Note: the PDK is modified. The flow below ran on ASAP7 with modified .lib files, in which the cells' delays, pin capacitances and power were randomly rescaled. The results are therefore not those of the original ASAP7. The other PDK files (.lef, .gds, wire RC) are unchanged.

==> src/rtl/sqrt_pkg.sv <==
// Shared state encoding and defaults for the square-root iteration sequencer.
package sqrt_pkg;

  typedef logic [2:0] state_t;

  localparam state_t ST_IDLE = 3'd0;
  localparam state_t ST_INIT = 3'd1;
  localparam state_t ST_ITER = 3'd2;
  localparam state_t ST_WAIT = 3'd3;
  localparam state_t ST_DONE = 3'd4;

  localparam int unsigned MAX_ITER_DEF = 256;

  // States in which the root register and select flag advance.
  function automatic logic is_pipe_state(input state_t s);
    return (s == ST_INIT) || (s == ST_ITER);
  endfunction

endpackage

==> src/rtl/sqrt_pipe_ctrl_if.sv <==
// Operand handshake, datapath strobes and result handshake of the sqrt sequencer.
interface sqrt_pipe_ctrl_if #(
  parameter int unsigned CNT_W = 9
);

  logic             in_valid_i;
  logic             in_ready_o;
  logic             cmp_gt_i;
  logic             wr_input_o;
  logic             wr_square_s_o;
  logic             wr_square_o;
  logic             en_pipe_o;
  logic             out_valid_o;
  logic             out_ready_i;
  logic             busy_o;
  logic             err_o;
  logic [CNT_W-1:0] iter_cnt_o;

  // master: the controller; slave: operand source, datapath and result consumer.
  modport master (
    input  in_valid_i, cmp_gt_i, out_ready_i,
    output in_ready_o, wr_input_o, wr_square_s_o, wr_square_o, en_pipe_o,
           out_valid_o, busy_o, err_o, iter_cnt_o
  );

  modport slave (
    output in_valid_i, cmp_gt_i, out_ready_i,
    input  in_ready_o, wr_input_o, wr_square_s_o, wr_square_o, en_pipe_o,
           out_valid_o, busy_o, err_o, iter_cnt_o
  );

endinterface

==> src/rtl/sqrt_lat_shift.sv <==
// Delays the en_pipe issue bit by the comparator latency so cmp_gt_i is only
// trusted in cycles that answer a real datapath step.
module sqrt_lat_shift #(
  parameter int unsigned LAT = 1
) (
  input  logic clk,
  input  logic rst,
  input  logic issue,
  output logic qual
);

  generate
    if (LAT == 0) begin : g_comb
      assign qual = issue;
    end else begin : g_sr
      logic [LAT-1:0] sr;

      always_ff @(posedge clk) begin
        if (rst) begin
          sr <= '0;
        end else begin
          sr[0] <= issue;
          for (int unsigned i = 1; i < LAT; i++) begin
            sr[i] <= sr[i-1];
          end
        end
      end

      assign qual = sr[LAT-1];
    end
  endgenerate

endmodule

==> src/rtl/sqrt_pipe_ctrl.sv <==
// Sequencer for the square-root iteration datapath: accepts an operand, drives
// the square/root strobes until the comparator fires or MAX_ITER is hit.
module sqrt_pipe_ctrl
  import sqrt_pkg::*;
#(
  parameter int unsigned CMP_LAT  = 1,
  parameter int unsigned MAX_ITER = MAX_ITER_DEF,
  parameter int unsigned CNT_W    = 9
) (
  input logic              clk,
  input logic              rst,
  sqrt_pipe_ctrl_if.master bus
);

  localparam logic [CNT_W-1:0] ITER_LIM  = CNT_W'(MAX_ITER);
  localparam logic [1:0]       WAIT_LOAD = 2'(CMP_LAT - 1);

  state_t           state;
  state_t           state_nxt;
  logic [1:0]       wait_cnt;
  logic [CNT_W-1:0] iter_cnt;
  logic             en_pipe;
  logic             wr_square_s;
  logic             wr_square;
  logic             out_valid;
  logic             busy;
  logic             err;
  logic             cmp_vld;
  logic             accept;
  logic             cmp_hit;
  logic             timeout;

  sqrt_lat_shift #(
    .LAT(CMP_LAT)
  ) u_lat_shift (
    .clk  (clk),
    .rst  (rst),
    .issue(en_pipe),
    .qual (cmp_vld)
  );

  assign accept  = (state == ST_IDLE) && bus.in_valid_i;
  assign cmp_hit = (state == ST_ITER) && cmp_vld && bus.cmp_gt_i;
  // A qualified compare in the last allowed iteration wins over the limit.
  assign timeout = (state == ST_ITER) && !cmp_hit && (iter_cnt == ITER_LIM);

  always_comb begin
    state_nxt = state;
    case (state)
      ST_IDLE: if (accept) state_nxt = ST_INIT;
      ST_INIT: state_nxt = ST_ITER;
      ST_ITER: if (cmp_hit || timeout) state_nxt = (CMP_LAT == 0) ? ST_DONE : ST_WAIT;
      ST_WAIT: if (wait_cnt == '0) state_nxt = ST_DONE;
      ST_DONE: if (bus.out_ready_i) state_nxt = ST_IDLE;
      default: state_nxt = ST_IDLE;
    endcase
  end

  // Registered outputs are decoded from the next state so they line up with it.
  always_ff @(posedge clk) begin
    if (rst) begin
      state       <= ST_IDLE;
      wait_cnt    <= '0;
      iter_cnt    <= '0;
      en_pipe     <= 1'b0;
      wr_square_s <= 1'b0;
      wr_square   <= 1'b0;
      out_valid   <= 1'b0;
      busy        <= 1'b0;
      err         <= 1'b0;
    end else begin
      state       <= state_nxt;
      en_pipe     <= is_pipe_state(state_nxt);
      wr_square_s <= (state_nxt == ST_ITER);
      wr_square   <= (state_nxt == ST_ITER) && !((state == ST_ITER) && wr_square);
      out_valid   <= (state_nxt == ST_DONE);
      busy        <= (state_nxt != ST_IDLE);

      if (accept) begin
        iter_cnt <= '0;
      end else if (state_nxt == ST_ITER) begin
        iter_cnt <= iter_cnt + CNT_W'(1);
      end

      if (accept) begin
        err <= 1'b0;
      end else if (timeout) begin
        err <= 1'b1;
      end

      if (state == ST_ITER) begin
        wait_cnt <= WAIT_LOAD;
      end else if ((state == ST_WAIT) && (wait_cnt != '0)) begin
        wait_cnt <= wait_cnt - 2'd1;
      end
    end
  end

  assign bus.in_ready_o    = (state == ST_IDLE);
  assign bus.wr_input_o    = accept;
  assign bus.en_pipe_o     = en_pipe;
  assign bus.wr_square_s_o = wr_square_s;
  assign bus.wr_square_o   = wr_square;
  assign bus.out_valid_o   = out_valid;
  assign bus.busy_o        = busy;
  assign bus.err_o         = err;
  assign bus.iter_cnt_o    = iter_cnt;

  a_wr_input_idle: assert property (@(posedge clk) disable iff (rst)
    bus.wr_input_o |-> (state == ST_IDLE));

  a_no_pipe_settle: assert property (@(posedge clk) disable iff (rst)
    bus.en_pipe_o |-> ((state != ST_WAIT) && (state != ST_DONE)));

  a_init_square_sel: assert property (@(posedge clk) disable iff (rst)
    (bus.en_pipe_o && !bus.wr_square_s_o) |-> (state == ST_INIT));

endmodule
==> src/flat_wrapper.sv <==
// flat-port wrapper written by rule: the top's interface ports become plain ports
module sqrt_pipe_ctrl_flat import sqrt_pkg::*;
#(
  parameter int unsigned CMP_LAT  = 1,
  parameter int unsigned MAX_ITER = MAX_ITER_DEF,
  parameter int unsigned CNT_W    = 9
)
  (clk, rst, bus_in_valid_i, bus_cmp_gt_i, bus_out_ready_i, bus_in_ready_o, bus_wr_input_o, bus_wr_square_s_o, bus_wr_square_o, bus_en_pipe_o, bus_out_valid_o, bus_busy_o, bus_err_o, bus_iter_cnt_o);
  sqrt_pipe_ctrl_if #(.CNT_W(CNT_W)) bus_i ();
  input logic clk;
  input logic rst;
  input wire logic [$bits(bus_i.in_valid_i)-1:0] bus_in_valid_i;
  input wire logic [$bits(bus_i.cmp_gt_i)-1:0] bus_cmp_gt_i;
  input wire logic [$bits(bus_i.out_ready_i)-1:0] bus_out_ready_i;
  output wire logic [$bits(bus_i.in_ready_o)-1:0] bus_in_ready_o;
  output wire logic [$bits(bus_i.wr_input_o)-1:0] bus_wr_input_o;
  output wire logic [$bits(bus_i.wr_square_s_o)-1:0] bus_wr_square_s_o;
  output wire logic [$bits(bus_i.wr_square_o)-1:0] bus_wr_square_o;
  output wire logic [$bits(bus_i.en_pipe_o)-1:0] bus_en_pipe_o;
  output wire logic [$bits(bus_i.out_valid_o)-1:0] bus_out_valid_o;
  output wire logic [$bits(bus_i.busy_o)-1:0] bus_busy_o;
  output wire logic [$bits(bus_i.err_o)-1:0] bus_err_o;
  output wire logic [$bits(bus_i.iter_cnt_o)-1:0] bus_iter_cnt_o;
  assign bus_i.in_valid_i = bus_in_valid_i;
  assign bus_i.cmp_gt_i = bus_cmp_gt_i;
  assign bus_i.out_ready_i = bus_out_ready_i;
  assign bus_in_ready_o = bus_i.in_ready_o;
  assign bus_wr_input_o = bus_i.wr_input_o;
  assign bus_wr_square_s_o = bus_i.wr_square_s_o;
  assign bus_wr_square_o = bus_i.wr_square_o;
  assign bus_en_pipe_o = bus_i.en_pipe_o;
  assign bus_out_valid_o = bus_i.out_valid_o;
  assign bus_busy_o = bus_i.busy_o;
  assign bus_err_o = bus_i.err_o;
  assign bus_iter_cnt_o = bus_i.iter_cnt_o;
  sqrt_pipe_ctrl #(.CMP_LAT(CMP_LAT), .MAX_ITER(MAX_ITER), .CNT_W(CNT_W)) u_core (.clk(clk), .rst(rst), .bus(bus_i));
endmodule
==> config.mk <==
export PLATFORM = asap7
export DESIGN_NAME = sqrt_pipe_ctrl_flat
export DESIGN_NICKNAME = d
export VERILOG_FILES = /design/src/rtl/sqrt_pkg.sv /design/src/rtl/sqrt_pipe_ctrl_if.sv /design/src/rtl/sqrt_lat_shift.sv /design/src/rtl/sqrt_pipe_ctrl.sv /design/src/flat_wrapper.sv
export SDC_FILE = /design/constraint.sdc
export NUM_CORES = 1
export LEC_CHECK = 0
export BUFFER_PORTS_ARGS = -buffer_cell BUFx2_ASAP7_75t_R
export CAP_MARGIN = 25
export CORE_MARGIN = 1.2
export CORE_UTILIZATION = 35
export CORNER = TC
export DETAILED_ROUTE_END_ITERATION = 8
export PLACE_DENSITY = 0.61
export SKIP_LAST_GASP = 1
export SYNTH_ARGS = -nofsm -noshare
export SYNTH_HDL_FRONTEND = slang
export SYNTH_SLANG_ARGS = --single-unit
export TC_NLDM_LIB_FILES = /design/modified/asap7sc7p5t_AO_RVT_TT_nldm_211120.lib /design/modified/asap7sc7p5t_INVBUF_RVT_TT_nldm_220122.lib /design/modified/asap7sc7p5t_OA_RVT_TT_nldm_211120.lib /design/modified/asap7sc7p5t_SIMPLE_RVT_TT_nldm_211120.lib /design/modified/asap7sc7p5t_SEQ_RVT_TT_nldm_220123.lib
==> constraint.sdc <==
# times in ps, capacitances in fF
create_clock -name clk -period 1040 [get_ports clk]
set_input_delay 104 -clock clk [delete_from_list [all_inputs] [get_ports clk]]
set_output_delay 104 -clock clk [all_outputs]
set_load 1 [all_outputs]
==> asap7_excerpts/config.mk <==
# Some lines of asap7/config.mk
# The design's config.mk overrides what is set with ?=.
export DONT_USE_CELLS          = *x1p*_ASAP7* *xp*_ASAP7*
export DONT_USE_CELLS          += SDF* ICG*
export MIN_ROUTING_LAYER       ?= M2
export MIN_CLK_ROUTING_LAYER   ?= M4
export MAX_ROUTING_LAYER       ?= M7
==> asap7_excerpts/tech.lef <==
# Some lines of asap7/lef/asap7_tech_1x_201209.lef
LAYER M1
  TYPE ROUTING ;
  DIRECTION VERTICAL ;
  PITCH 0.036 ;
  WIDTH 0.018 ;
END M1
LAYER M2
  TYPE ROUTING ;
  DIRECTION HORIZONTAL ;
  WIDTH 0.018 ;
  PITCH 0.045 0.036 ;
END M2
LAYER M3
  TYPE ROUTING ;
  DIRECTION VERTICAL ;
  PITCH 0.036 ;
  WIDTH 0.018 ;
END M3
LAYER M4
  TYPE ROUTING ;
  DIRECTION HORIZONTAL ;
  PITCH 0.048 ;
  WIDTH 0.024 ;
END M4
LAYER M5
  TYPE ROUTING ;
  DIRECTION VERTICAL ;
  PITCH 0.048 ;
  WIDTH 0.024 ;
END M5
LAYER M6
  TYPE ROUTING ;
  DIRECTION HORIZONTAL ;
  PITCH 0.064 ;
  WIDTH 0.032 ;
END M6
LAYER M7
  TYPE ROUTING ;
  DIRECTION VERTICAL ;
  PITCH 0.064 ;
  WIDTH 0.032 ;
  TYPE ROUTING ;
  DIRECTION VERTICAL ;
END M7
# Some lines of asap7/lef/asap7sc7p5t_28_R_1x_220121a.lef
SITE asap7sc7p5t
  CLASS CORE ;
  SIZE 0.054 BY 0.270 ;
END asap7sc7p5t
==> asap7_excerpts/setRC.tcl <==
# Some lines of asap7/setRC.tcl
# Resistance in kohm and capacitance in fF, per um of wire. Final timing uses extracted values instead.
set_layer_rc -layer M2 -resistance 4.62311E-02 -capacitance 1.84542E-01
set_layer_rc -layer M3 -resistance 3.63251E-02 -capacitance 1.53955E-01
set_layer_rc -layer M4 -resistance 2.03083E-02 -capacitance 1.89434E-01
set_layer_rc -layer M5 -resistance 1.93005E-02 -capacitance 1.71593E-01
set_layer_rc -layer M6 -resistance 1.18619E-02 -capacitance 1.76146E-01
set_layer_rc -layer M7 -resistance 1.25311E-02 -capacitance 1.47030E-01
set_wire_rc -signal -resistance 3.23151E-02 -capacitance 1.73323E-01
set_wire_rc -clock -resistance 5.13971E-02 -capacitance 1.44549E-01
==> asap7_excerpts/modified/cells.lib <==
/* modified .lib (not the original values) */
/* An excerpt, not the whole library; the values are the modified ones that the flow read. Cells:
   for some kinds of gate, the type with the most instances after synthesis (run 1). It also covers
   part of the worst setup path after layout (run 1). Some of that path's arcs have their delay
   table, with only the index points near the path's slews and loads. Further tables are examples,
   with their first few index points only. Units and nominal conditions, the same in each file, are
   given once. Other cells, attributes and tables are omitted. */
/* /design/modified/asap7sc7p5t_AO_RVT_TT_nldm_211120.lib (modified) */
library (asap7sc7p5t_AO_RVT_TT_nldm_211120) {
  delay_model : table_lookup;
  capacitive_load_unit (1,ff);
  leakage_power_unit : "1pW";
  time_unit : "1ps";
  voltage_unit : "1V";
  nom_voltage : 0.7;
  lu_table_template (delay_template_7x7_x1) {
    variable_1 : input_net_transition;
    variable_2 : total_output_net_capacitance;
  }
  cell (AOI21x1_ASAP7_75t_R) {
    area : 0.11664;
    leakage_power () {
      value : 106.646;
    }
    pin (Y) {
      direction : output;
      function : "(!A1 * !B) + (!A2 * !B)";
      timing () {
        related_pin : "A1";
        timing_sense : negative_unate;
        timing_type : combinational;
        cell_rise (delay_template_7x7_x1) {
          index_1 ("5, 10");
          index_2 ("0.36, 0.72, 1.44");
          values ( \
            "10.6912, 12.6906, 16.5324", \
            "12.3231, 14.3035, 18.1683" \
          );
        }
      }
    }
    pin (A1) {
      direction : input;
      capacitance : 1.34615;
    }
    pin (A2) {
      direction : input;
      capacitance : 1.16558;
    }
    pin (B) {
      direction : input;
      capacitance : 1.37259;
    }
  }
}
/* /design/modified/asap7sc7p5t_INVBUF_RVT_TT_nldm_220122.lib (modified) */
library (asap7sc7p5t_INVBUF_RVT_TT_nldm_211120) {
  lu_table_template (delay_template_7x7_x1) {
    variable_1 : input_net_transition;
    variable_2 : total_output_net_capacitance;
  }
  power_lut_template (power_template_7x7_x1) {
    variable_1 : input_transition_time;
    variable_2 : total_output_net_capacitance;
  }
  cell (BUFx2_ASAP7_75t_R) {
    area : 0.0729;
    pin (Y) {
      direction : output;
      function : "A";
      timing () {
        related_pin : "A";
        timing_sense : positive_unate;
        timing_type : combinational;
        cell_rise (delay_template_7x7_x1) {
          index_1 ("20, 40, 80, 160");
          index_2 ("1.44, 2.88, 5.76");
          values ( \
            "29.0921, 33.4246, 41.311", \
            "36.1941, 40.6624, 48.631", \
            "45.8179, 50.4193, 58.4457", \
            "58.4915, 63.4954, 71.6532" \
          );
        }
      }
    }
    pin (A) {
      direction : input;
      capacitance : 0.673192;
    }
  }
  cell (BUFx6f_ASAP7_75t_R) {
    area : 0.1458;
    leakage_power () {
      value : 458.385;
    }
    pin (Y) {
      direction : output;
      function : "A";
    }
    pin (A) {
      direction : input;
      capacitance : 1.51562;
    }
  }
  cell (INVx1_ASAP7_75t_R) {
    area : 0.04374;
    leakage_power () {
      value : 30.6953;
    }
    pin (Y) {
      direction : output;
      function : "!A";
      timing () {
        related_pin : "A";
        timing_sense : negative_unate;
        timing_type : combinational;
        cell_rise (delay_template_7x7_x1) {
          index_1 ("5, 10");
          index_2 ("0.72, 1.44");
          values ( \
            "7.80508, 11.1206", \
            "9.83028, 13.126" \
          );
        }
      }
      internal_power () {
        related_pin : "A";
        rise_power (power_template_7x7_x1) {
          index_1 ("5, 10");
          index_2 ("0.72, 1.44");
          values ( \
            "0.113066, 0.116024", \
            "0.1081, 0.110891" \
          );
        }
      }
    }
    pin (A) {
      direction : input;
      capacitance : 0.539337;
    }
  }
}
/* /design/modified/asap7sc7p5t_OA_RVT_TT_nldm_211120.lib (modified) */
library (asap7sc7p5t_OA_RVT_TT_nldm_211120) {
  lu_table_template (delay_template_7x7_x1) {
    variable_1 : input_net_transition;
    variable_2 : total_output_net_capacitance;
  }
  cell (OA211x2_ASAP7_75t_R) {
    area : 0.11664;
    leakage_power () {
      value : 120.419;
    }
    pin (Y) {
      direction : output;
      function : "(A1 * B * C) + (A2 * B * C)";
      timing () {
        related_pin : "A1";
        timing_sense : positive_unate;
        timing_type : combinational;
        cell_rise (delay_template_7x7_x1) {
          index_1 ("5, 10");
          index_2 ("1.44, 2.88");
          values ( \
            "29.4356, 34.1201", \
            "31.0122, 35.7026" \
          );
        }
      }
    }
    pin (A1) {
      direction : input;
      capacitance : 0.439283;
    }
    pin (A2) {
      direction : input;
      capacitance : 0.465217;
    }
    pin (B) {
      direction : input;
      capacitance : 0.354431;
    }
    pin (C) {
      direction : input;
      capacitance : 0.364009;
    }
  }
}
/* /design/modified/asap7sc7p5t_SIMPLE_RVT_TT_nldm_211120.lib (modified) */
library (asap7sc7p5t_SIMPLE_RVT_TT_nldm_211120) {
  lu_table_template (delay_template_7x7_x1) {
    variable_1 : input_net_transition;
    variable_2 : total_output_net_capacitance;
  }
  power_lut_template (power_template_7x7_x1) {
    variable_1 : input_transition_time;
    variable_2 : total_output_net_capacitance;
  }
  cell (AND3x1_ASAP7_75t_R) {
    area : 0.08748;
    leakage_power () {
      value : 64.4864;
    }
    pin (Y) {
      direction : output;
      function : "(A * B * C)";
      internal_power () {
        related_pin : "C";
        rise_power (power_template_7x7_x1) {
          index_1 ("5, 10");
          index_2 ("0.72, 1.44");
          values ( \
            "0.0894193, 0.0933199", \
            "0.0864788, 0.0902007" \
          );
        }
      }
    }
    pin (A) {
      direction : input;
      capacitance : 0.619243;
    }
    pin (B) {
      direction : input;
      capacitance : 0.580666;
    }
    pin (C) {
      direction : input;
      capacitance : 0.579904;
    }
  }
  cell (AND4x2_ASAP7_75t_R) {
    area : 0.11664;
    pin (Y) {
      direction : output;
      function : "(A * B * C * D)";
      timing () {
        related_pin : "A";
        timing_sense : positive_unate;
        timing_type : combinational;
        cell_rise (delay_template_7x7_x1) {
          index_1 ("40, 80, 160, 320");
          index_2 ("5.76, 11.52");
          values ( \
            "76.9493, 95.3474", \
            "89.9436, 108.543", \
            "108.56, 127.161", \
            "134.899, 153.433" \
          );
        }
      }
    }
    pin (A) {
      direction : input;
      capacitance : 0.623807;
    }
    pin (B) {
      direction : input;
      capacitance : 0.578713;
    }
    pin (C) {
      direction : input;
      capacitance : 0.576117;
    }
    pin (D) {
      direction : input;
      capacitance : 0.594107;
    }
  }
  cell (NAND2x1_ASAP7_75t_R) {
    area : 0.08748;
    leakage_power () {
      value : 97.622;
    }
    pin (Y) {
      direction : output;
      function : "(!A) + (!B)";
      timing () {
        related_pin : "A";
        timing_sense : negative_unate;
        timing_type : combinational;
        cell_rise (delay_template_7x7_x1) {
          index_1 ("5, 10, 20");
          index_2 ("0.72, 1.44");
          values ( \
            "13.1789, 16.9435", \
            "15.3575, 19.2456", \
            "20.0034, 23.8182" \
          );
        }
      }
    }
    pin (A) {
      direction : input;
      capacitance : 0.940674;
    }
    pin (B) {
      direction : input;
      capacitance : 0.940814;
    }
  }
  cell (NOR2x1_ASAP7_75t_R) {
    area : 0.08748;
    leakage_power () {
      value : 99.296;
    }
    pin (Y) {
      direction : output;
      function : "(!A * !B)";
      timing () {
        related_pin : "A";
        timing_sense : negative_unate;
        timing_type : combinational;
        cell_rise (delay_template_7x7_x1) {
          index_1 ("5, 10, 20");
          index_2 ("0.72, 1.44, 2.88");
          values ( \
            "11.3003, 14.7164, 21.4461", \
            "13.1311, 16.5741, 23.3388", \
            "16.0377, 19.869, 26.6699" \
          );
        }
      }
    }
    pin (A) {
      direction : input;
      capacitance : 1.01137;
    }
    pin (B) {
      direction : input;
      capacitance : 1.02735;
    }
  }
  cell (OR3x1_ASAP7_75t_R) {
    area : 0.08748;
    leakage_power () {
      value : 69.1505;
    }
    pin (Y) {
      direction : output;
      function : "(A) + (B) + (C)";
      timing () {
        related_pin : "A";
        timing_sense : positive_unate;
        timing_type : combinational;
        cell_rise (delay_template_7x7_x1) {
          index_1 ("5, 10");
          index_2 ("0.72, 1.44, 2.88");
          values ( \
            "13.1717, 16.2013, 21.9589", \
            "14.8306, 17.8546, 23.6212" \
          );
        }
      }
    }
    pin (A) {
      direction : input;
      capacitance : 0.632915;
    }
    pin (B) {
      direction : input;
      capacitance : 0.591776;
    }
    pin (C) {
      direction : input;
      capacitance : 0.592082;
    }
  }
}
/* /design/modified/asap7sc7p5t_SEQ_RVT_TT_nldm_220123.lib (modified) */
library (asap7sc7p5t_SEQ_RVT_TT_nldm_220123) {
  lu_table_template (delay_template_7x7) {
    variable_1 : input_net_transition;
    variable_2 : total_output_net_capacitance;
  }
  power_lut_template (passive_power_template_7x1) {
    variable_1 : input_transition_time;
  }
  cell (DFFHQNx1_ASAP7_75t_R) {
    area : 0.2916;
    leakage_power () {
      value : 137.842;
    }
    pin (QN) {
      direction : output;
      function : "IQN";
      timing () {
        related_pin : "CLK";
        timing_sense : non_unate;
        timing_type : rising_edge;
        cell_rise (delay_template_7x7) {
          index_1 ("40, 80");
          index_2 ("5.76, 11.52");
          values ( \
            "112.587, 144.512", \
            "122.628, 154.545" \
          );
        }
      }
    }
    pin (CLK) {
      direction : input;
      capacitance : 0.507968;
      internal_power () {
        when : "(!D * !QN)";
        fall_power (passive_power_template_7x1) {
          index_1 ("5, 10");
          values ( \
            "0.487761, 0.484844" \
          );
        }
      }
    }
    pin (D) {
      direction : input;
      capacitance : 0.59794;
    }
    ff (IQN,IQNN) {
      clocked_on : "CLK";
      next_state : "!D";
    }
  }
}
# results with the modified .lib
---- The excerpt's cells in the synthesized netlist (run 1) ----
cells by type
  cell              number  total area (um^2)
  DFFHQNx1          20      5.832
  INVx1             20      0.875
  AND3x1            12      1.050
  AOI21x1           7       0.816
  NOR2x1            7       0.612
  OR3x1             7       0.612
  BUFx6f            5       0.729
  OA211x2           2       0.233
  NAND2x1           2       0.175
  AND4x2            1       0.117
  BUFx2             1       0.073
  other types (21)  38      5.103
  total             122     16.228

---- Slew, load and delay along the final worst setup path (run 1) ----
Loads are pin plus wire capacitance. Wire resistance can move a delay away from a plain table lookup.
launch
  path kind ............................... reg2out
  launch clock arrival .................... 65.1 ps
arc by arc
  cell      arc        edge in and out  wire delay to the input (ps)  slew at the input (ps)  load capacitance (fF)  arc delay (ps)
  DFFHQNx1  CLK to QN  rise to rise     0.0                           49.6                    7.52                   124.1
  AND4x2    A to Y     rise to rise     1.1                           105.8                   8.08                   103.0
  BUFx2     A to Y     rise to rise     1.0                           68.7                    1.24                   42.4
end of the path
  data arrival time ....................... 336.9 ps
  data required time ...................... 936.0 ps
  slack ................................... 599.1 ps

# results with the modified .lib
==> results.sh, run 1 <==
export IMPL_postCtsSetupBuffers=0
export IMPL_regToRegStartpoint="u_core.state[0]"
export IMPL_routed_via_density=5.66
export IMPL_clk_latency_ps=66
export IMPL_yosysUniqueCellTypes=32
export IMPL_grt_total_usage_pct=4.37
export IMPL_cts_buffer_depth=2
export IMPL_cts_hold_buf=0
export IMPL_worst_pin_slew_ps=106
export IMPL_rsz0062_at_grt="false"
export IMPL_drive_gt1_share_pct=34.8
export IMPL_wl_m4_um=20
export IMPL_cts_tree="built"
export IMPL_fp_dieW_um=9.21
export IMPL_wl_per_cell_um=1.52
export IMPL_syn_nets=127
export IMPL_critPathKind="flop to output port"
export IMPL_cts_sinks=20
export IMPL_synth_seq_cells=20
export IMPL_drt_total_wl_um=288
export IMPL_finalWorstSetupSlack_ps=599
export IMPL_numCtsBuffers=3
export IMPL_critPathArrivalTime_ps=337
export IMPL_synth_area_um2=16.2
export IMPL_worstPathRequired_ps=936
export IMPL_holdCritPathClass="input pin to flop"
export IMPL_diodes=0
export IMPL_initial_core_util_pct=37.1
export IMPL_slew_headroom_pct=66.9
export IMPL_setup_viol=0
export IMPL_hold_viol_final=0
export IMPL_crit_start="u_core.state[0]"
export IMPL_drc=0
export IMPL_grt_pass1_vias=1055
export IMPL_crit_path_end_kind="output port"
export IMPL_max_freq_ghz=2.27
export IMPL_slew_viol_final=0
export IMPL_final_setup_skew_ps=4.99
export IMPL_area_growth_pct=14.8
export IMPL_final_common_cell="BUFx2"
export IMPL_fin_crit_sh_pct=42.4
export IMPL_post_dp_hpwl_um=224
export IMPL_preCtsSetupSlack_ps=666
export IMPL_num_rows=24
export IMPL_ctsRootBufferMaster="BUFx2"
export IMPL_outcome="completed"
export IMPL_worst_setup_path_start_kind="flop"
export IMPL_postRouteAntennaNets=0
export IMPL_power_density_mw_per_mm2=2090
export IMPL_yosys_warnings=1
export IMPL_port_buffers=21
export IMPL_die_area_um2=84.8
export IMPL_vdd_drop_max_v=0.000474
export IMPL_min_period_ps=441
export IMPL_avgSynthCellArea_um2=0.133
export IMPL_synth_seq_area_share_pct=35.9
export IMPL_hold_path_startpoint="bus_out_ready_i"
export IMPL_h_tree_depth=1
export IMPL_core_um2=43.7
export IMPL_gr_total_overflow=0
export IMPL_grt_max_degree=12
export IMPL_final_nets=147
export IMPL_tns_ps=0
export IMPL_clk_pin_slew_ps=50
export IMPL_grt_pass1_wl_um=487
export IMPL_syn_inst=122
export IMPL_max_cap_violations=0
export IMPL_power_leakage_uw=0.0120
export IMPL_synth_main_ff_cell="DFFHQNx1"
export IMPL_cts_resized=0
export IMPL_dr_pass1_iters=2
export IMPL_gp_routability_congestion=0.473
export IMPL_layout_common_cells="BUFx2, INVx1, DFFHQNx1"
export IMPL_ios=22
export IMPL_m2_length_um=123
export IMPL_ys_async_sr_fraction_pct=0
export IMPL_vias=1069
export IMPL_drt_initial_drc_count=36
export IMPL_cp_max_fo=10
export IMPL_wl_m3_um=132
export IMPL_die_y_um=9.21
## metal layers
layer  up-vias  part of all wire (%)  GRT usage, %
M2         555                    43          9.37
M4          16                   6.9          1.98
M5           0                   3.8          1.62
M6           0                     0             0
M3          44                    46          8.31
M1         454                     -             -
M7           -                     0             0
## registers in the layout, indices dropped and copies added, names as in the netlist
| name | count |
|---|---|
| u_core.bus.busy_o | 1 |
| u_core.bus.en_pipe_o | 1 |
| u_core.bus.err_o | 1 |
| u_core.bus.iter_cnt_o | 9 |
| u_core.bus.out_valid_o | 1 |
| u_core.bus.wr_square_o | 1 |
| u_core.bus.wr_square_s_o | 1 |
| u_core.state | 2 |
| u_core.u_lat_shift.qual | 1 |
| u_core.wait_cnt | 2 |
## per-stage QoR
step                      power, µW  cell area [µm²]  instances  hold slack, ps  util, %
after floorplan                28.5             16.2        122            72.4        -
after global placement         29.5             18.4        185            73.7     42.0
after detailed placement       29.6             18.4        185            74.6     42.0
after CTS                      39.2             18.6        189            61.8     42.6
after global routing           40.5             18.6        189            59.7     42.6
final                          39.0             18.6        189            63.8     42.6
## cell usage after synthesis (4+ instances only)
master	n	area, µm²
AND2x2	4	0.350
AO31x2	5	1.17
DFFHQNx1	20	5.83
OR3x1	7	0.612
AOI21x1	7	0.816
NOR2x1	7	0.612
INVx1	20	0.875
BUFx6f	5	0.729
OR4x1	6	0.612
AND3x1	12	1.05
## path summary, 6_finish.rpt
kind / endpoint / slack [ps] / cells after the start
setup / recovery: bus_wr_input_o / 599 / 2
hold reg to reg: u_core.u_lat_shift.qual / 73 / 1
hold / removal: u_core.bus.out_valid_o / 64 / 3
setup reg to reg: u_core.bus.iter_cnt_o[8] / 661 / 5
## power by group
group | switching, µW | internal, µW | total [µW]
Combinational | 4.97 | 2.57 | 7.56
Sequential | 0.863 | 20.2 | 21.0
Clock | 7.83 | 2.56 | 10.4
Total | 13.7 | 25.3 | 39.0
## cells by family (layout without fill, tap and decap cells)
kind of cell	Yosys count	count (layout)	synth area share, %
compound gates	23	23	21.3
buf+inv	28	47	11.1
simple gates	51	51	31.7
flops	20	20	35.9
## final cells by class
| cell class | instances | area (µm²) |
|---|---|---|
| timing repair buffer | 21 | 1.53 |
| multi-input combinational | 74 | 8.60 |
| tap | 48 | 1.40 |
| fill | 226 | 25.1 |
| sequential | 20 | 5.83 |
| clock inverter | 1 | 0.0583 |
| inverter | 22 | 0.991 |
| clock buffer | 3 | 0.219 |
## critical path: stages (launching register included)
cell and delay, ps:
DFFHQNx1 124, AND4x2 103, BUFx2 42
No activity file was read; power rests on OpenSTA's default activity.
==> inputs of run 2 (changes only) <==
clock period = 426 ps   (was 1040 ps; I/O delays follow)
# results with the modified .lib
==> results.sh, run 2 (synthesis results as in run 1) <==
export IMPL_outcome="completed"
export IMPL_postCtsSetupBuffers=0
export IMPL_slew_viol_final=0
export IMPL_holdCritPathClass="input pin to flop"
export IMPL_diodes=0
export IMPL_ios=22
export IMPL_drive_gt1_share_pct=35.2
export IMPL_cts_sinks=20
export IMPL_final_nets=148
export IMPL_grt_max_degree=12
export IMPL_preCtsSetupSlack_ps=60.3
export IMPL_layout_common_cells="BUFx2, INVx1, DFFHQNx1"
export IMPL_grt_pass1_wl_um=472
export IMPL_drt_initial_drc_count=31
export IMPL_post_dp_hpwl_um=214
export IMPL_gr_total_overflow=0
export IMPL_cts_tree="built"
export IMPL_critPathArrivalTime_ps=333
export IMPL_h_tree_depth=1
export IMPL_worstPathRequired_ps=383
export IMPL_cts_resized=0
export IMPL_crit_start="u_core.state[0]"
export IMPL_die_area_um2=84.8
export IMPL_cts_buffer_depth=2
export IMPL_cts_hold_buf=0
export IMPL_initial_core_util_pct=37.1
export IMPL_hold_viol_final=0
export IMPL_area_growth_pct=15.3
export IMPL_regToRegStartpoint="u_core.state[0]"
export IMPL_final_setup_skew_ps=5.82
export IMPL_largest_reg_flops=9
export IMPL_slew_headroom_pct=67.4
export IMPL_multi_input_area_um2=8.60
export IMPL_fp_dieW_um=9.21
export IMPL_die_y_um=9.21
export IMPL_vdd_drop_max_v=0.00112
export IMPL_max_freq_ghz=2.66
export IMPL_postRouteAntennaNets=0
export IMPL_reg2reg_slack_ps=55
export IMPL_wl_per_cell_um=1.45
export IMPL_critPathKind="flop to output port"
export IMPL_numCtsBuffers=3
export IMPL_max_cap_violations=0
export IMPL_power_leakage_uw=0.0121
export IMPL_finalWorstSetupSlack_ps=50.5
export IMPL_setup_viol=0
export IMPL_rr_worst_depth=5
export IMPL_r2r_end="u_core.bus.iter_cnt_o[8]"
export IMPL_dr_pass1_iters=3
export IMPL_cp_max_fo=10
export IMPL_drt_total_wl_um=276
export IMPL_port_buffers=21
export IMPL_drc=0
export IMPL_gp_routability_congestion=0.482
export IMPL_final_common_cell="BUFx2"
export IMPL_seq_area_um2=5.83
export IMPL_min_period_ps=376
export IMPL_crit_path_end_kind="output port"
export IMPL_grt_total_usage_pct=4.19
export IMPL_vias=1091
export IMPL_power_density_mw_per_mm2=5070
export IMPL_endpoint="bus_wr_input_o"
export IMPL_worst_setup_path_start_kind="flop"
export IMPL_fin_crit_sh_pct=88.2
export IMPL_core_um2=43.7
export IMPL_clk_pin_slew_ps=48
export IMPL_tns_ps=0
export IMPL_grt_pass1_vias=1039
export IMPL_ctsRootBufferMaster="BUFx2"
export IMPL_routed_via_density=5.74
export IMPL_nFillCells=221
export IMPL_num_rows=24
export IMPL_worst_pin_slew_ps=104
export IMPL_rsz0062_at_grt="false"
export IMPL_clk_latency_ps=66
[run 2: critical path, cell delays in order, from the launching register on]
cell and delay, ps:
DFFHQNx1 122, AND4x2 101, BUFx2 42
[run 2: worst min path at each step]
stage,end,slack [ps],startpoint,cells after the start
floorplan,u_core.bus.out_valid_o,61,bus_out_ready_i,2
global placement,u_core.u_lat_shift.qual,74,u_core.bus.en_pipe_o,1
detailed placement,u_core.u_lat_shift.qual,74,u_core.bus.en_pipe_o,1
CTS,u_core.bus.out_valid_o,0.5,bus_out_ready_i,3
global route,u_core.bus.err_o,7,bus_cmp_gt_i,3
finish,u_core.bus.err_o,8,bus_cmp_gt_i,3
[run 2: through the flow]
step                      utilization, %  total power, µW  hold WS, ps  area, µm²  instances
after global routing                42.8             98.4         6.60       18.7        190
after floorplan                        -             69.7         61.2       16.2        122
after detailed placement            42.0             72.0         73.8       18.4        185
after global placement              42.0             72.1         73.9       18.4        185
final                               42.8             94.9         8.18       18.7        190
after CTS                           42.6             95.8        0.529       18.6        189
[run 2: area by class of cell]
| class | instances | area share (%) |
|---|---|---|
| flip-flops and latches | 20 | 31.2 |
| multi-input cells | 74 | 46.0 |
| repair buffers | 22 | 8.57 |
| inverters | 22 | 5.30 |
| clock buffers | 3 | 1.17 |
| clock inverters | 1 | 0.312 |
| well taps | 48 | 7.48 |
[run 2: layer usage]
layer | vias up | GRT usage (%) | part of all wire, % | wire length [µm]
M7 | - | 0 | 0 | 0
M3 | 53 | 7.76 | 48 | 132
M6 | 0 | 0 | 0 | 0
M1 | 456 | - | - | -
M2 | 564 | 9.32 | 39 | 108
M5 | 0 | 1.67 | 4.0 | 11
M4 | 18 | 1.65 | 8.3 | 23
[run 2: power by group]
part	total (µW)	leakage, µW	internal, µW	switching (µW)
Clock	25.1	0.000260	6.26	18.8
Combinational	18.5	0.00917	6.37	12.1
Sequential	51.3	0.00265	49.2	2.10
==> inputs of run 3 (changes only) <==
PLACE_DENSITY = 0.63   (was 0.61)
clock period = 330 ps   (was 426 ps; I/O delays follow)
# results with the modified .lib
==> results.sh, run 3 (synthesis results as in run 1) <==
export IMPL_outcome="complete, but fails checks"
export IMPL_violations="negative setup slack"
export IMPL_clk_latency_ps=66
export IMPL_max_cap_violations=0
export IMPL_diodes=0
export IMPL_drt_initial_drc_count=27
export IMPL_final_cells=208
export IMPL_finalWorstSetupSlack_ps=-10.1
export IMPL_cts_buffer_depth=2
export IMPL_gp_routability_congestion=0.473
export IMPL_drt_total_wl_um=302
export IMPL_power_leakage_uw=0.0161
export IMPL_reg2reg_slack_ps=-10
export IMPL_power_density_mw_per_mm2=6290
export IMPL_crit_path_end_kind="flop"
export IMPL_grt_pass1_wl_um=509
export IMPL_h_tree_depth=1
export IMPL_ctsRootBufferMaster="BUFx2"
export IMPL_cts_tree="built"
export IMPL_max_freq_ghz=2.94
export IMPL_wl_per_cell_um=1.45
export IMPL_cp_max_fo=7
export IMPL_die_area_um2=84.8
export IMPL_core_um2=43.7
export IMPL_worstPathRequired_ps=376
export IMPL_routed_top_layer="M5"
export IMPL_timing_hold_ws_ps=3.13
export IMPL_final_nets=166
export IMPL_tns_ps=-53.8
export IMPL_grt_max_degree=13
export IMPL_dr_pass1_iters=2
export IMPL_setup_viol=10
export IMPL_placedCellCount=199
export IMPL_hold_viol_final=0
export IMPL_gr_total_overflow=0
export IMPL_wl_m4_um=19
export IMPL_final_setup_skew_ps=5.93
export IMPL_drive_gt1_share_pct=46.3
export IMPL_cts_sinks=20
export IMPL_numCtsBuffers=3
export IMPL_rsz0062_at_grt="true"
export IMPL_initial_core_util_pct=37.1
export IMPL_die_y_um=9.21
export IMPL_slew_viol_final=0
export IMPL_num_rows=24
export IMPL_port_buffers=21
export IMPL_postRouteAntennaNets=0
export IMPL_final_common_cell="BUFx2"
export IMPL_area_growth_pct=28.6
export IMPL_largest_reg_flops=9
export IMPL_fp_dieW_um=9.21
export IMPL_worst_setup_path_start_kind="flop"
export IMPL_drc=0
export IMPL_critPathKind="flop to flop"
export IMPL_vias=1149
export IMPL_grt_pass1_vias=1160
export IMPL_wl_m3_um=145
export IMPL_layout_common_cells="BUFx2, INVx1, DFFHQNx1"
export IMPL_clk_pin_slew_ps=52
export IMPL_holdCritPathClass="input pin to flop"
export IMPL_post_dp_hpwl_um=244
export IMPL_min_period_ps=340
export IMPL_slew_headroom_pct=71.1
export IMPL_ios=22
export IMPL_fin_crit_sh_pct=103
export IMPL_vdd_drop_max_v=0.00148
export IMPL_routed_via_density=5.52
export IMPL_m2_length_um=127
export IMPL_worst_pin_slew_ps=92.6
export IMPL_critPathArrivalTime_ps=386
export IMPL_grt_total_usage_pct=4.48
## run 3: cell type report
cell class | instances | area [µm²]
Fill cell | 223 | 22.9
Multi-Input combinational cell | 74 | 8.94
Sequential cell | 20 | 5.86
Timing Repair Buffer | 40 | 3.35
Tap cell | 48 | 1.40
Inverter | 22 | 1.01
Clock buffer | 3 | 0.219
Clock inverter | 1 | 0.0875
## run 3: timing repair
action,CTS,global route
endpoints found under the hold margin,2,0
pin swaps,5,2
hold buffers,2,0
endpoints found under the setup margin,12,13
setup buffers,2,1
gates resized for setup,8,0
## run 3: worst paths after layout
check / from / endpoint / cells past startpoint
setup / recovery: u_core.state[0] / u_core.bus.iter_cnt_o[0] / 6
hold / removal: rst / u_core.u_lat_shift.qual / 2
setup reg to reg: u_core.state[0] / u_core.bus.iter_cnt_o[0] / 6
hold reg to reg: u_core.bus.en_pipe_o / u_core.u_lat_shift.qual / 1
## run 3: critical path: stages (launching register included)
cell	delay, ps
DFFHQNx2	115
INVx1	28
AND4x2	65
NOR3x2	32
BUFx6f	36
AO31x2	26
AOI21x1	16
## run 3: metal layers
metal | vias up | global-route usage [%]
M1 | 492 | -
M2 | 602 | 10.2
M3 | 40 | 8.71
M4 | 15 | 1.42
M5 | 0 | 1.37
M6 | 0 | 0
M7 | - | 0
## run 3: per-stage QoR
stage / worst slack (ps) / cell area (µm²) / total power (µW) / utilization (%)
after floorplan: 3.84 / 16.4 / 90.2 / -
after global placement: -8.33 / 19.9 / 97.4 / 45.5
after detailed placement: -13.4 / 19.9 / 97.7 / 45.5
after CTS: -13.5 / 20.8 / 132 / 47.5
after global routing: -23.6 / 20.9 / 136 / 47.7
final: -10.1 / 20.9 / 131 / 47.7
## run 3: where the power goes
group | internal, µW | switching, µW | total (µW)
Clock | 8.76 | 25.4 | 34.1
Sequential | 63.6 | 2.21 | 65.8
Combinational | 12.8 | 18.4 | 31.2
Total | 85.1 | 46.0 | 131
